--- src/rtl/imm_encoder_pkg.sv ---
// imm_encoder_pkg: shared constant width, immediate-kind encodings and encoder states.
package imm_encoder_pkg;
    localparam int IMM_WORD_SIZE = 16;
    localparam logic [1:0] IMM_KIND_ADI = 2'b00;
    localparam logic [1:0] IMM_KIND_LHI = 2'b01;
    localparam logic [1:0] IMM_KIND_ORI = 2'b10;
    typedef enum logic [1:0] {
        IMMENC_IDLE = 2'b00,
        IMMENC_ADI  = 2'b01,
        IMMENC_LHI  = 2'b10,
        IMMENC_ORI  = 2'b11
    } immenc_state_e;
endpackage

--- src/rtl/imm_classifier.sv ---
// imm_classifier: splits a 16-bit constant and flags whether it fits a sign-extended byte.
module imm_classifier (
    input  logic [15:0] value_i,
    output logic        fits8_o,
    output logic        lo_zero_o,
    output logic [7:0]  hi_byte_o,
    output logic [7:0]  lo_byte_o
);
    assign fits8_o   = (&value_i[15:7]) | ~(|value_i[15:7]);
    assign lo_zero_o = ~(|value_i[7:0]);
    assign hi_byte_o = value_i[15:8];
    assign lo_byte_o = value_i[7:0];
endmodule

--- src/rtl/imm_encoder.sv ---
// imm_encoder: turns a 16-bit constant into the shortest ADI / LHI / LHI+ORI immediate sequence.
module imm_encoder
    import imm_encoder_pkg::*;
#(
    parameter int WORD_SIZE = IMM_WORD_SIZE
) (
    input  logic                 clk,
    input  logic                 reset_n,
    input  logic                 in_valid,
    output logic                 in_ready,
    input  logic [WORD_SIZE-1:0] in_value,
    output logic                 out_valid,
    input  logic                 out_ready,
    output logic [1:0]           out_kind,
    output logic [7:0]           out_imm,
    output logic                 out_last,
    output logic                 busy,
    output logic [15:0]          out_count
);
    immenc_state_e state_q, state_d;
    logic [1:0]    kind_q, kind_d;
    logic [7:0]    imm_q, imm_d;
    logic          last_q, last_d;
    logic [7:0]    ori_q, ori_d;
    logic [15:0]   count_q, count_d;
    logic          fits8, lo_zero, fire;
    logic [7:0]    hi_byte, lo_byte;

    imm_classifier u_cls (
        .value_i   (in_value),
        .fits8_o   (fits8),
        .lo_zero_o (lo_zero),
        .hi_byte_o (hi_byte),
        .lo_byte_o (lo_byte)
    );

    assign in_ready  = state_q == IMMENC_IDLE;
    assign out_valid = state_q != IMMENC_IDLE;
    assign busy      = out_valid;
    assign fire      = out_valid && out_ready;
    assign out_kind  = kind_q;
    assign out_imm   = imm_q;
    assign out_last  = last_q;
    assign out_count = count_q;

    always_comb begin
        state_d = state_q;
        kind_d  = kind_q;
        imm_d   = imm_q;
        last_d  = last_q;
        ori_d   = ori_q;
        count_d = count_q;
        if (in_ready && in_valid) begin
            state_d = fits8 ? IMMENC_ADI : IMMENC_LHI;
            kind_d  = fits8 ? IMM_KIND_ADI : IMM_KIND_LHI;
            imm_d   = fits8 ? lo_byte : hi_byte;
            last_d  = fits8 | lo_zero;
            ori_d   = lo_byte;
        end else if (fire) begin
            count_d = count_q + 16'd1;
            // Only an LHI without last has a pending OR byte to emit.
            if (state_q == IMMENC_LHI && !last_q) begin
                state_d = IMMENC_ORI;
                kind_d  = IMM_KIND_ORI;
                imm_d   = ori_q;
                last_d  = 1'b1;
            end else begin
                state_d = IMMENC_IDLE;
            end
        end
    end

    always_ff @(posedge clk) begin
        if (!reset_n) begin
            state_q <= IMMENC_IDLE;
            kind_q  <= '0;
            imm_q   <= '0;
            last_q  <= 1'b0;
            ori_q   <= '0;
            count_q <= '0;
        end else begin
            state_q <= state_d;
            kind_q  <= kind_d;
            imm_q   <= imm_d;
            last_q  <= last_d;
            ori_q   <= ori_d;
            count_q <= count_d;
        end
    end
endmodule

--- config.mk ---
export PLATFORM = asap7
export DESIGN_NAME = imm_encoder
export DESIGN_NICKNAME = d
export VERILOG_FILES = /design/src/rtl/imm_encoder_pkg.sv /design/src/rtl/imm_classifier.sv /design/src/rtl/imm_encoder.sv
export SDC_FILE = /design/constraint.sdc
export NUM_CORES = 1
export LEC_CHECK = 0
export BUFFER_PORTS_ARGS = -buffer_cell BUFx2_ASAP7_75t_R
export CAP_MARGIN = 20
export CORE_MARGIN = 0.5
export CORE_UTILIZATION = 60
export CORNER = TC
export DETAILED_ROUTE_END_ITERATION = 6
export PLACE_DENSITY = 0.91
export SETUP_SLACK_MARGIN = 40.0
export SYNTH_ARGS = -nofsm -noshare
export SYNTH_HDL_FRONTEND = slang
export SYNTH_SLANG_ARGS = --single-unit
--- constraint.sdc ---
# times in ps, capacitances in fF
create_clock -name clk -period 710 [get_ports clk]
set_input_delay 177.5 -clock clk [delete_from_list [all_inputs] [get_ports clk]]
set_output_delay 177.5 -clock clk [all_outputs]
set_load 0.5 [all_outputs]
==> impl_metrics.json, run 1 <==
{
  "relSlewSlack": 0.505,
  "fin_nets": 304,
  "cp-end-kind": "output pin",
  "setup_viol": 0,
  "die_area_sq_um": 66.1,
  "cts.path.max_buffers": 2,
  "h-tree-depth": 2,
  "p_leak_uw": 0.0298,
  "numPortBuffers": 49,
  "r2r_cells": 4,
  "root_buffer": "BUFx2",
  "critPathArrivalTime_ps": 202,
  "syn-num-nets": 262,
  "crit_start": "state_q[0]",
  "multi_input_area_sq_um": 16.8,
  "hold_class": "flop to flop",
  "synth_top_area_frac": 0.354,
  "drtIter0Drc": 13,
  "rsz0062_at_grt": "no",
  "cts_hold_buf": 0,
  "p_per_area_nw_per_um2": 3750,
  "fill_cells": 276,
  "rrSetupSlack_ps": 402,
  "grt_max_degree": 31,
  "worstPathMaxFanout": 6,
  "globalplace.congestion": 0.523,
  "r2r_start": "state_q[1]",
  "start_kind": "flop",
  "netlist_top_cells_count": "INVx1 (40), DFFHQNx1 (37), OA21x2 (20), BUFx2 (13), NAND2x1 (12)",
  "wirelength_um": 597,
  "fp-row-count": 26,
  "layout-drive-gt1-share": 0.389,
  "postSynthCellCount": 242,
  "core_sq_um": 49.7,
  "route.vias.total": 2434,
  "dr.pass1.iters": 4,
  "cts-buffers-inserted": 5,
  "yosys-top-cells-area": "DFFHQNx1 (35%), OA21x2 (6.7%), INVx1 (5.7%)",
  "wire_per_inst_um": 1.77,
  "reg2reg_to": "out_last",
  "synthArstFlopShare": 0,
  "syn_area_sq_um": 30.5,
  "cts_tree": "built",
  "grtUsageTotal": 0.115,
  "clk_latency_ps": 53,
  "maxSlewViolCount": 0,
  "clk_pin_slew_worst_paths_ps": 36,
  "pin_count": 50,
  "holdPathEnd": "out_count[11]",
  "crit_type": "flop to output pin",
  "antenna_cells": 0,
  "area_growth_pct": 15.2,
  "grt_pass1_vias": 2332,
  "skew_ps": 5.24,
  "drcViolationCount": 0,
  "setup_tns_ps": 0,
  "post-route-min-period_ps": 379,
  "hpwlAfterDp_um": 433,
  "ys.flop_type": "DFFHQNx1",
  "hold_viol_final": 0,
  "fmax_ghz": 2.64,
  "min-delay-start": "out_count[11]",
  "yosysMostFrequentCell": "INVx1",
  "grt_pass1_wl_um": 984,
  "start_util": 0.614,
  "maxCapViolations": 0,
  "regArea_sq_um": 10.8,
  "whs_path_depth": 1,
  "synth_area_leader_cell": "DFFHQNx1",
  "status": "finished clean",
  "cts_resized": 0,
  "postCtsSetupBuffers": 0,
  "synth.avg_cell_area_sq_um": 0.126,
  "yosysWarnings": 1,
  "ys_seq_area_frac": 0.354,
  "globalRouteOverflowTotal": 0,
  "power_uw": 132,
  "vias_per_cell": 7.22,
  "period_share": 0.534,
  "worstMarginPinSlew_ps": 158,
  "synth-seq-cells": 37,
  "postRouteAntennaNets": 0,
  "irDropWorstVdd_v": 0.000986,
  "cp.required_ps": 533,
  "synth.distinct_cells": 30,
  "die_y_um": 8.13,
  "die_x_um": 8.13,
  "cts.sink_count": 37
}
-- worst max path at each step --
stage,endpoint,slack [ps],cells past startpoint
2_1_floorplan,out_last,344,6
3_3_place_gp,out_last,293,5
4_1_cts,in_ready,332,3
3_5_place_dp,out_last,289,5
5_1_grt,in_ready,323,3
6_report,in_ready,331,3
-- state kept, by name (all words and copies together) (netlist names) --
signal,count
out_kind,2
out_count,16
out_last,1
out_imm,8
state_q,2
ori_q,8
-- layout make-up --
cell class	count	share of cell area
repair buffers	49	0.102
flip-flops and latches	37	0.307
multi-input cells	150	0.478
inverters	41	0.0523
clock inverters	1	0.00208
clock buffers	7	0.0158
well taps	52	0.0432
-- critical path, stage by stage, from the launching register on --
cell and delay (ps):
DFFHQNx1 79, NAND2x2 34, INVx4 14, BUFx2 21
-- power breakdown --
group,total (uW),internal (uW),switching (uW)
clock,32.3,11.7,20.7
combinational,30.2,14.0,16.2
sequential,68.9,66.8,2.17
total,132,92.4,39.1
-- cell families after synthesis --
kind of cell           Yosys count  synth area share
AND/OR/NAND/NOR                 89             0.301
AO/OA/AOI/OAI                   59             0.238
buffers and inverters           55            0.0961
flip-flops                      37             0.354
XOR/XNOR                         2            0.0105
-- through the flow --
stage / cell area [sq um] / setup slack (ps) / utilization / std cells / hold WS (ps)
after floorplan: 30.5 / 344 / - / 242 / 54.7
after global placement: 34.5 / 293 / 0.694 / 329 / 56.6
after detailed placement: 34.5 / 289 / 0.694 / 329 / 57.7
after CTS: 35.1 / 332 / 0.707 / 337 / 56.3
after global routing: 35.1 / 323 / 0.707 / 337 / 57.9
final: 35.1 / 331 / 0.707 / 337 / 56.1
-- metal layers --
layer	wire [um]	track usage	vias to the layer above	part of all wire
M7	0	0	-	0
M6	0	0	0	0
M1	-	-	938	-
M4	63	0.0376	39	0.11
M5	20	0.0348	0	0.034
M2	212	0.249	1267	0.36
M3	301	0.236	190	0.50
-- cell usage in the layout, fill, tap and decap left out, types with 4 or more instances in the layout --
master    netlist  layout
DFFHQNx1       37      37
OR5x1          10      10
AND2x2          6       6
NAND3x1         7       7
OR4x1           7       7
OA31x2          6       6
AOI21x1         8       8
OA211x2         7       7
NAND2x1        12      12
OAI21x1         4       4
INVx1          40      40
BUFx2          13      55
AND3x1         11      11
AO21x1          8       8
OR2x2           9       9
AND5x1          4       4
OA21x2         20      20
AND4x1         10      10
OR3x1           5       5
NOR2x1          4       4
No activity file was read; power rests on OpenSTA's default activity.
==> run 2: changes to the inputs <==
--- a/config.mk
+++ b/config.mk
@@ -5,13 +5,14 @@
 export SDC_FILE = /design/constraint.sdc
 export NUM_CORES = 1
 export LEC_CHECK = 0
+export ABC_AREA = 1
 export BUFFER_PORTS_ARGS = -buffer_cell BUFx2_ASAP7_75t_R
 export CAP_MARGIN = 20
 export CORE_MARGIN = 0.5
-export CORE_UTILIZATION = 60
+export CORE_UTILIZATION = 50
 export CORNER = TC
 export DETAILED_ROUTE_END_ITERATION = 6
-export PLACE_DENSITY = 0.91
+export PLACE_DENSITY = 0.82
 export SETUP_SLACK_MARGIN = 40.0
 export SYNTH_ARGS = -nofsm -noshare
 export SYNTH_HDL_FRONTEND = slang
==> constraint.sdc (replaced) <==
# times in ps, capacitances in fF
create_clock -name clk -period 320 [get_ports clk]
set_input_delay 80 -clock clk [delete_from_list [all_inputs] [get_ports clk]]
set_output_delay 80 -clock clk [all_outputs]
set_load 0.5 [all_outputs]
==> run 2 against run 1 <==
Power rose to 2.6 times the previous value. Clock power rose to 3.7 times the previous value. Critical path depth did not move. Sequential power increased by 120%. Utilization down 11 points. Global-route usage decreased by 2.0 points. Sequential cell count did not move. Via count is 8.3% lower. Area after synthesis rose by 2.0%. Final area increased by 4.9%. Largest cell class unchanged. Highest routed layer unchanged.
==> impl_metrics.json, run 2 <==
{
  "status": "finished clean",
  "final_design_area_no_fill_sq_um": 36.8,
  "crit_start": "state_q[0]",
  "r2r_start": "state_q[0]",
  "wirelength_um": 550,
  "core_sq_um": 61.3,
  "rrSetupSlack_ps": 66,
  "h-tree-depth": 2,
  "antenna_cells": 0,
  "wire_per_inst_um": 1.51,
  "relSlewSlack": 0.711,
  "vias_per_cell": 6.13,
  "synth-seq-cells": 37,
  "clk_pin_slew_worst_paths_ps": 37,
  "fp-row-count": 29,
  "root_buffer": "BUFx2",
  "grt_max_degree": 21,
  "worstMarginPinSlew_ps": 92.5,
  "layout-drive-gt1-share": 0.337,
  "slowest_delay_ps": 65,
  "setup_tns_ps": 0,
  "route.vias.total": 2231,
  "post-route-min-period_ps": 266,
  "yosysMostFrequentCell": "DFFHQNx1",
  "netlist_top_cells_count": "DFFHQNx1 (37), INVx1 (34), AOI21x1 (29), NAND2x1 (27), AO21x1 (20)",
  "cts.sink_count": 37,
  "maxSlewViolCount": 0,
  "largest_reg_flops": 16,
  "placed_area_sq_um": 35.4,
  "clk_latency_ps": 54,
  "cp-end-kind": "output pin",
  "drcViolationCount": 0,
  "cp_slowest_cell": "DFFHQNx1",
  "worst-path-stages": 3,
  "final_common_cell": "BUFx2",
  "postRouteAntennaNets": 0,
  "cp_top_family": "flip-flops",
  "yosys-top-cells-area": "DFFHQNx1 (35%), AOI21x1 (11%), NAND2x1 (7.6%)",
  "syn_area_sq_um": 31.1,
  "globalplace.congestion": 0.534,
  "ys.flop_type": "DFFHQNx1",
  "maxCapViolations": 0,
  "area_growth_pct": 18.5,
  "grt_pass1_vias": 2207,
  "skew_ps": 5.25,
  "p_leak_uw": 0.0325,
  "fin_nets": 325,
  "period_share": 0.830,
  "ys_seq_area_frac": 0.347,
  "die_area_sq_um": 78.9,
  "worstPathMaxFanout": 11,
  "irDropWorstVdd_v": 0.00212,
  "grt_pass1_wl_um": 958,
  "cts-buffers-inserted": 5,
  "yosysWarnings": 1,
  "pin_count": 50,
  "cts_tree": "built",
  "die_x_um": 8.88,
  "synth_area_leader_cell": "DFFHQNx1",
  "cp-endpoint": "out_valid",
  "start_util": 0.507,
  "layout_common_cells": "BUFx2 (54), DFFHQNx1 (37), INVx1 (34)",
  "synth.distinct_cells": 30,
  "p_per_area_nw_per_um2": 9250,
  "setup_viol": 0,
  "die_y_um": 8.88,
  "syn-num-nets": 275,
  "synth.avg_cell_area_sq_um": 0.122,
  "drtIter0Drc": 23,
  "cp_cell_sequence": "AND2x4 -> INVx1 -> BUFx2",
  "globalRouteOverflowTotal": 0,
  "synthArstFlopShare": 0,
  "fmax_ghz": 3.77,
  "start_kind": "flop",
  "r2r_cells": 5,
  "postSynthCellCount": 255,
  "cp_num_buf_inv": 2,
  "hold_viol_final": 0,
  "hpwlAfterDp_um": 434,
  "cp.required_ps": 240,
  "synth_top_area_frac": 0.347,
  "dr.pass1.iters": 3,
  "reg2reg_to": "out_kind[0]",
  "grtUsageTotal": 0.0950,
  "critPathArrivalTime_ps": 186,
  "rsz0062_at_grt": "no",
  "hold_class": "input pin to flop",
  "crit_type": "flop to output pin",
  "cts.path.max_buffers": 2,
  "numPortBuffers": 49
}
-- run 2: changes by cell type after synthesis, moves of 7 or more --
cell,change
BUFx2,-7
NAND2x1,+15
OR5x1,-9
NOR2x1,+14
AOI21x1,+21
AO21x1,+12
OR2x2,-9
-- run 2: what timing repair did --
item,in CTS,in global routing
resized for setup,0,1
hold buffers,0,0
setup buffers,2,0
hold endpoints to repair,0,0
gates cloned,0,0
endpoints found under the setup margin,2,2
-- run 2: final cells by class --
| type | count | area (sq um) |
|---|---|---|
| Sequential cell | 37 | 10.8 |
| Fill cell | 356 | 24.5 |
| Multi-Input combinational cell | 167 | 17.3 |
| Clock buffer | 8 | 1.21 |
| Timing Repair Buffer | 53 | 3.92 |
| Tap cell | 58 | 1.69 |
| Inverter | 41 | 1.95 |
-- run 2: routing by layer --
layer	track usage	share of wire	vias up	wire length (um)
M1	-	-	923	-
M2	0.211	0.39	1171	216
M3	0.199	0.50	114	275
M4	0.0276	0.076	23	42
M5	0.0221	0.027	0	15
M6	0	0	0	0
M7	0	0	-	0
-- run 2: cells by family after synthesis --
group	after synthesis	share of synthesized area
XOR/XNOR	5	0.0272
flip-flops	37	0.347
AO/OA/AOI/OAI	73	0.249
AND/OR/NAND/NOR	89	0.277
buffers and inverters	51	0.0994
-- run 2: stage by stage --
step                      hold WS, ps  setup WS [ps]  total power (uW)  std cells  utilization
final                            46.8           54.4               341        364        0.601
after global routing             44.1           48.8               351        364        0.601
after CTS                        45.9           46.2               342        364        0.600
after detailed placement         66.1           34.8               226        354        0.577
after global placement           66.3           37.3               225        354        0.577
after floorplan                  64.2           78.8               213        255            -
-- run 2: tightest hold or removal path: stages --
cell and delay, ps:
BUFx2 17, NAND2x1 13, AOI21x1 10
-- run 2: power breakdown --
part,switching (uW),internal [uW]
Sequential,4.50,148
Clock,46.7,72.9
Combinational,38.7,30.5
-- run 2: how the worst min path moves through the flow --
stage	cells after the start	slack (ps)	endpoint	from
2_1_floorplan	2	64	ori_q[7]	ori_q[7]
5_1_grt	3	44	out_imm[0]	in_value[8]
4_1_cts	3	46	out_imm[3]	in_value[11]
6_report	3	47	out_imm[3]	in_value[11]
3_3_place_gp	2	66	out_imm[6]	out_imm[6]
3_5_place_dp	2	66	out_imm[1]	out_imm[1]
==> run 3: changes to the inputs <==
==> constraint.sdc (replaced) <==
# times in ps, capacitances in fF
create_clock -name clk -period 233 [get_ports clk]
set_input_delay 58.25 -clock clk [delete_from_list [all_inputs] [get_ports clk]]
set_output_delay 58.25 -clock clk [all_outputs]
set_load 0.5 [all_outputs]
==> run 3 against run 2 <==
The flow now finishes with violations (negative setup slack). Highest routed layer unchanged. Critical path depth grew 4. Sequential share of layout area shrank 5.8 points. Count of clock-buffer cells in the layout shrank 1. Final cell count grew 20%. Clock skew shrank 0.73 ps. First-iteration DRC count grew 17%.
==> impl_metrics.json, run 3 (same netlist as run 2, synthesis figures left out) <==
{
  "power.share.switching": 0.304,
  "largest_reg_flops": 16,
  "period_share": 1.00,
  "p_leak_uw": 0.0511,
  "status": "finished, violations left",
  "fill_cells": 307,
  "r2r_cells": 7,
  "maxCapViolations": 0,
  "fin_nets": 398,
  "p_per_area_nw_per_um2": 9870,
  "grt_pass1_vias": 2533,
  "postRouteAntennaNets": 0,
  "fmax_ghz": 4.28,
  "die_x_um": 8.88,
  "p_seq_frac": 0.462,
  "reg2reg_to": "out_imm[6]",
  "layout_common_cells": "BUFx3 (94), DFFHQNx1 (37), AOI21x1 (29)",
  "worstPathMaxFanout": 6,
  "start_kind": "flop",
  "drcViolationCount": 0,
  "grt_pass1_wl_um": 1060,
  "min-delay-start": "in_value[11]",
  "setup_tns_ps": -0.377,
  "numPortBuffers": 49,
  "worstMarginPinSlew_ps": 117,
  "rrSetupSlack_ps": -0.4,
  "drtIter0Drc": 27,
  "violations": "negative setup slack",
  "vias_per_cell": 5.96,
  "combPwrFrac": 0.328,
  "final_common_cell": "BUFx3",
  "cp_slowest_cell": "DFFHQNx1",
  "netSwitchingPower_uw": 138,
  "slowest_delay_ps": 63,
  "skew_ps": 4.52,
  "clk_pin_slew_worst_paths_ps": 35,
  "holdWs_ps": 27.4,
  "wirelength_um": 674,
  "wire_per_inst_um": 1.55,
  "post-route-min-period_ps": 233,
  "cts.sink_count": 37,
  "die_y_um": 8.88,
  "globalplace.congestion": 0.526,
  "setup_slack_ps": -0.377,
  "layout-drive-gt1-share": 0.553,
  "hpwlAfterDp_um": 431,
  "place_ws_ps": -0.197,
  "clk_latency_ps": 53,
  "grt_max_degree": 20,
  "setup_viol": 1,
  "holdPathEnd": "out_imm[3]",
  "h-tree-depth": 2,
  "cts.path.max_buffers": 2,
  "relSlewSlack": 0.635,
  "p_int_uw": 315,
  "maxSlewViolCount": 0,
  "irDropWorstVdd_v": 0.00299,
  "cp_cell_sequence": "BUFx3 -> INVx2 -> AND3x1 -> AND2x4 -> NOR2x2 -> AO21x1 -> AOI21x1",
  "dr.pass1.iters": 4,
  "critPathArrivalTime_ps": 273,
  "die_area_sq_um": 78.9,
  "root_buffer": "BUFx2",
  "globalRouteOverflowTotal": 0,
  "hold_class": "input pin to flop",
  "pin_count": 50,
  "whs_path_depth": 3,
  "cts_tree": "built",
  "crit_type": "flop to flop",
  "cts-buffers-inserted": 5,
  "placed_area_sq_um": 37.3,
  "cp.required_ps": 273,
  "grtUsageTotal": 0.108,
  "final_design_area_no_fill_sq_um": 45.9,
  "fp-row-count": 29,
  "p_clk_frac": 0.211,
  "r2r_start": "state_q[1]",
  "cp-end-kind": "flop",
  "core_sq_um": 61.3,
  "antenna_cells": 0,
  "start_util": 0.507,
  "hold_viol_final": 0,
  "rsz0062_at_grt": "yes",
  "route.vias.total": 2599,
  "area_growth_pct": 47.7
}
run 3: cell count changes in the layout (fill, tap and decap cells not counted), moves of 7 or more:
cell,previous run,this run
BUFx2,54,25
BUFx3,4,94
BUFx6f,0,8
INVx1,34,19
INVx2,3,14
NAND2x1,27,18
NAND2x2,2,11
NOR2x1,18,11
NOR2x2,3,11
run 3: worst max path at each step:
stage	start	end	slack [ps]	cells after the start
after CTS	state_q[0]	out_valid	3	3
after floorplan	state_q[0]	out_count[5]	10	6
after global placement	in_value[9]	out_imm[6]	0.8	6
final	state_q[1]	out_imm[6]	-0.4	7
after global routing	state_q[1]	out_imm[6]	-6	7
after detailed placement	in_valid	out_kind[0]	-0.2	5
run 3: power by group through the flow:
| stage | clock [uW] | sequential [uW] | combinational [uW] |
|---|---|---|---|
| after floorplan | 0 | 217 | 78.7 |
| after global placement | 0 | 217 | 101 |
| after detailed placement | 0 | 217 | 101 |
| after CTS | 95.0 | 209 | 135 |
| after global routing | 101 | 210 | 154 |
| final | 95.5 | 209 | 149 |
run 3: metrics by stage:
stage                util  total power (uW)  cells
floorplan               -               296    255
global placement    0.609               318    369
detailed placement  0.609               319    369
CTS                 0.717               439    422
global route        0.749               465    436
finish              0.749               453    436
run 3: final cells by class:
type | instances | area (sq um) | area share
Timing Repair Buffer | 125 | 11.8 | 0.258
Inverter | 41 | 2.32 | 0.0505
Tap cell | 58 | 1.69 | 0.0368
Clock buffer | 7 | 0.554 | 0.0121
Multi-Input combinational cell | 168 | 18.7 | 0.408
Sequential cell | 37 | 10.8 | 0.235
run 3: critical path, delay by kind of cell, from the launching register on:
| kind | cells | cell delay [ps] |
|---|---|---|
| and+or+nand+nor | 3 | 76 |
| DFF | 1 | 63 |
| buffers and inverters | 2 | 36 |
| AOI/OAI and AO/OA | 2 | 42 |
run 3: what timing repair did:
item	4_1_cts	5_1_grt
cloned	1	1
pin swaps	19	19
resized for setup	70	15
setup endpoints to repair	58	65
setup buffers	45	13
hold buffers	0	0
run 3: metal layers:
layer	GRT usage	up-vias	wire length, um
M1	-	1068	-
M2	0.209	1379	232
M3	0.253	122	385
M4	0.0270	30	40
M5	0.0254	0	15
M6	0	0	0
M7	0	-	0
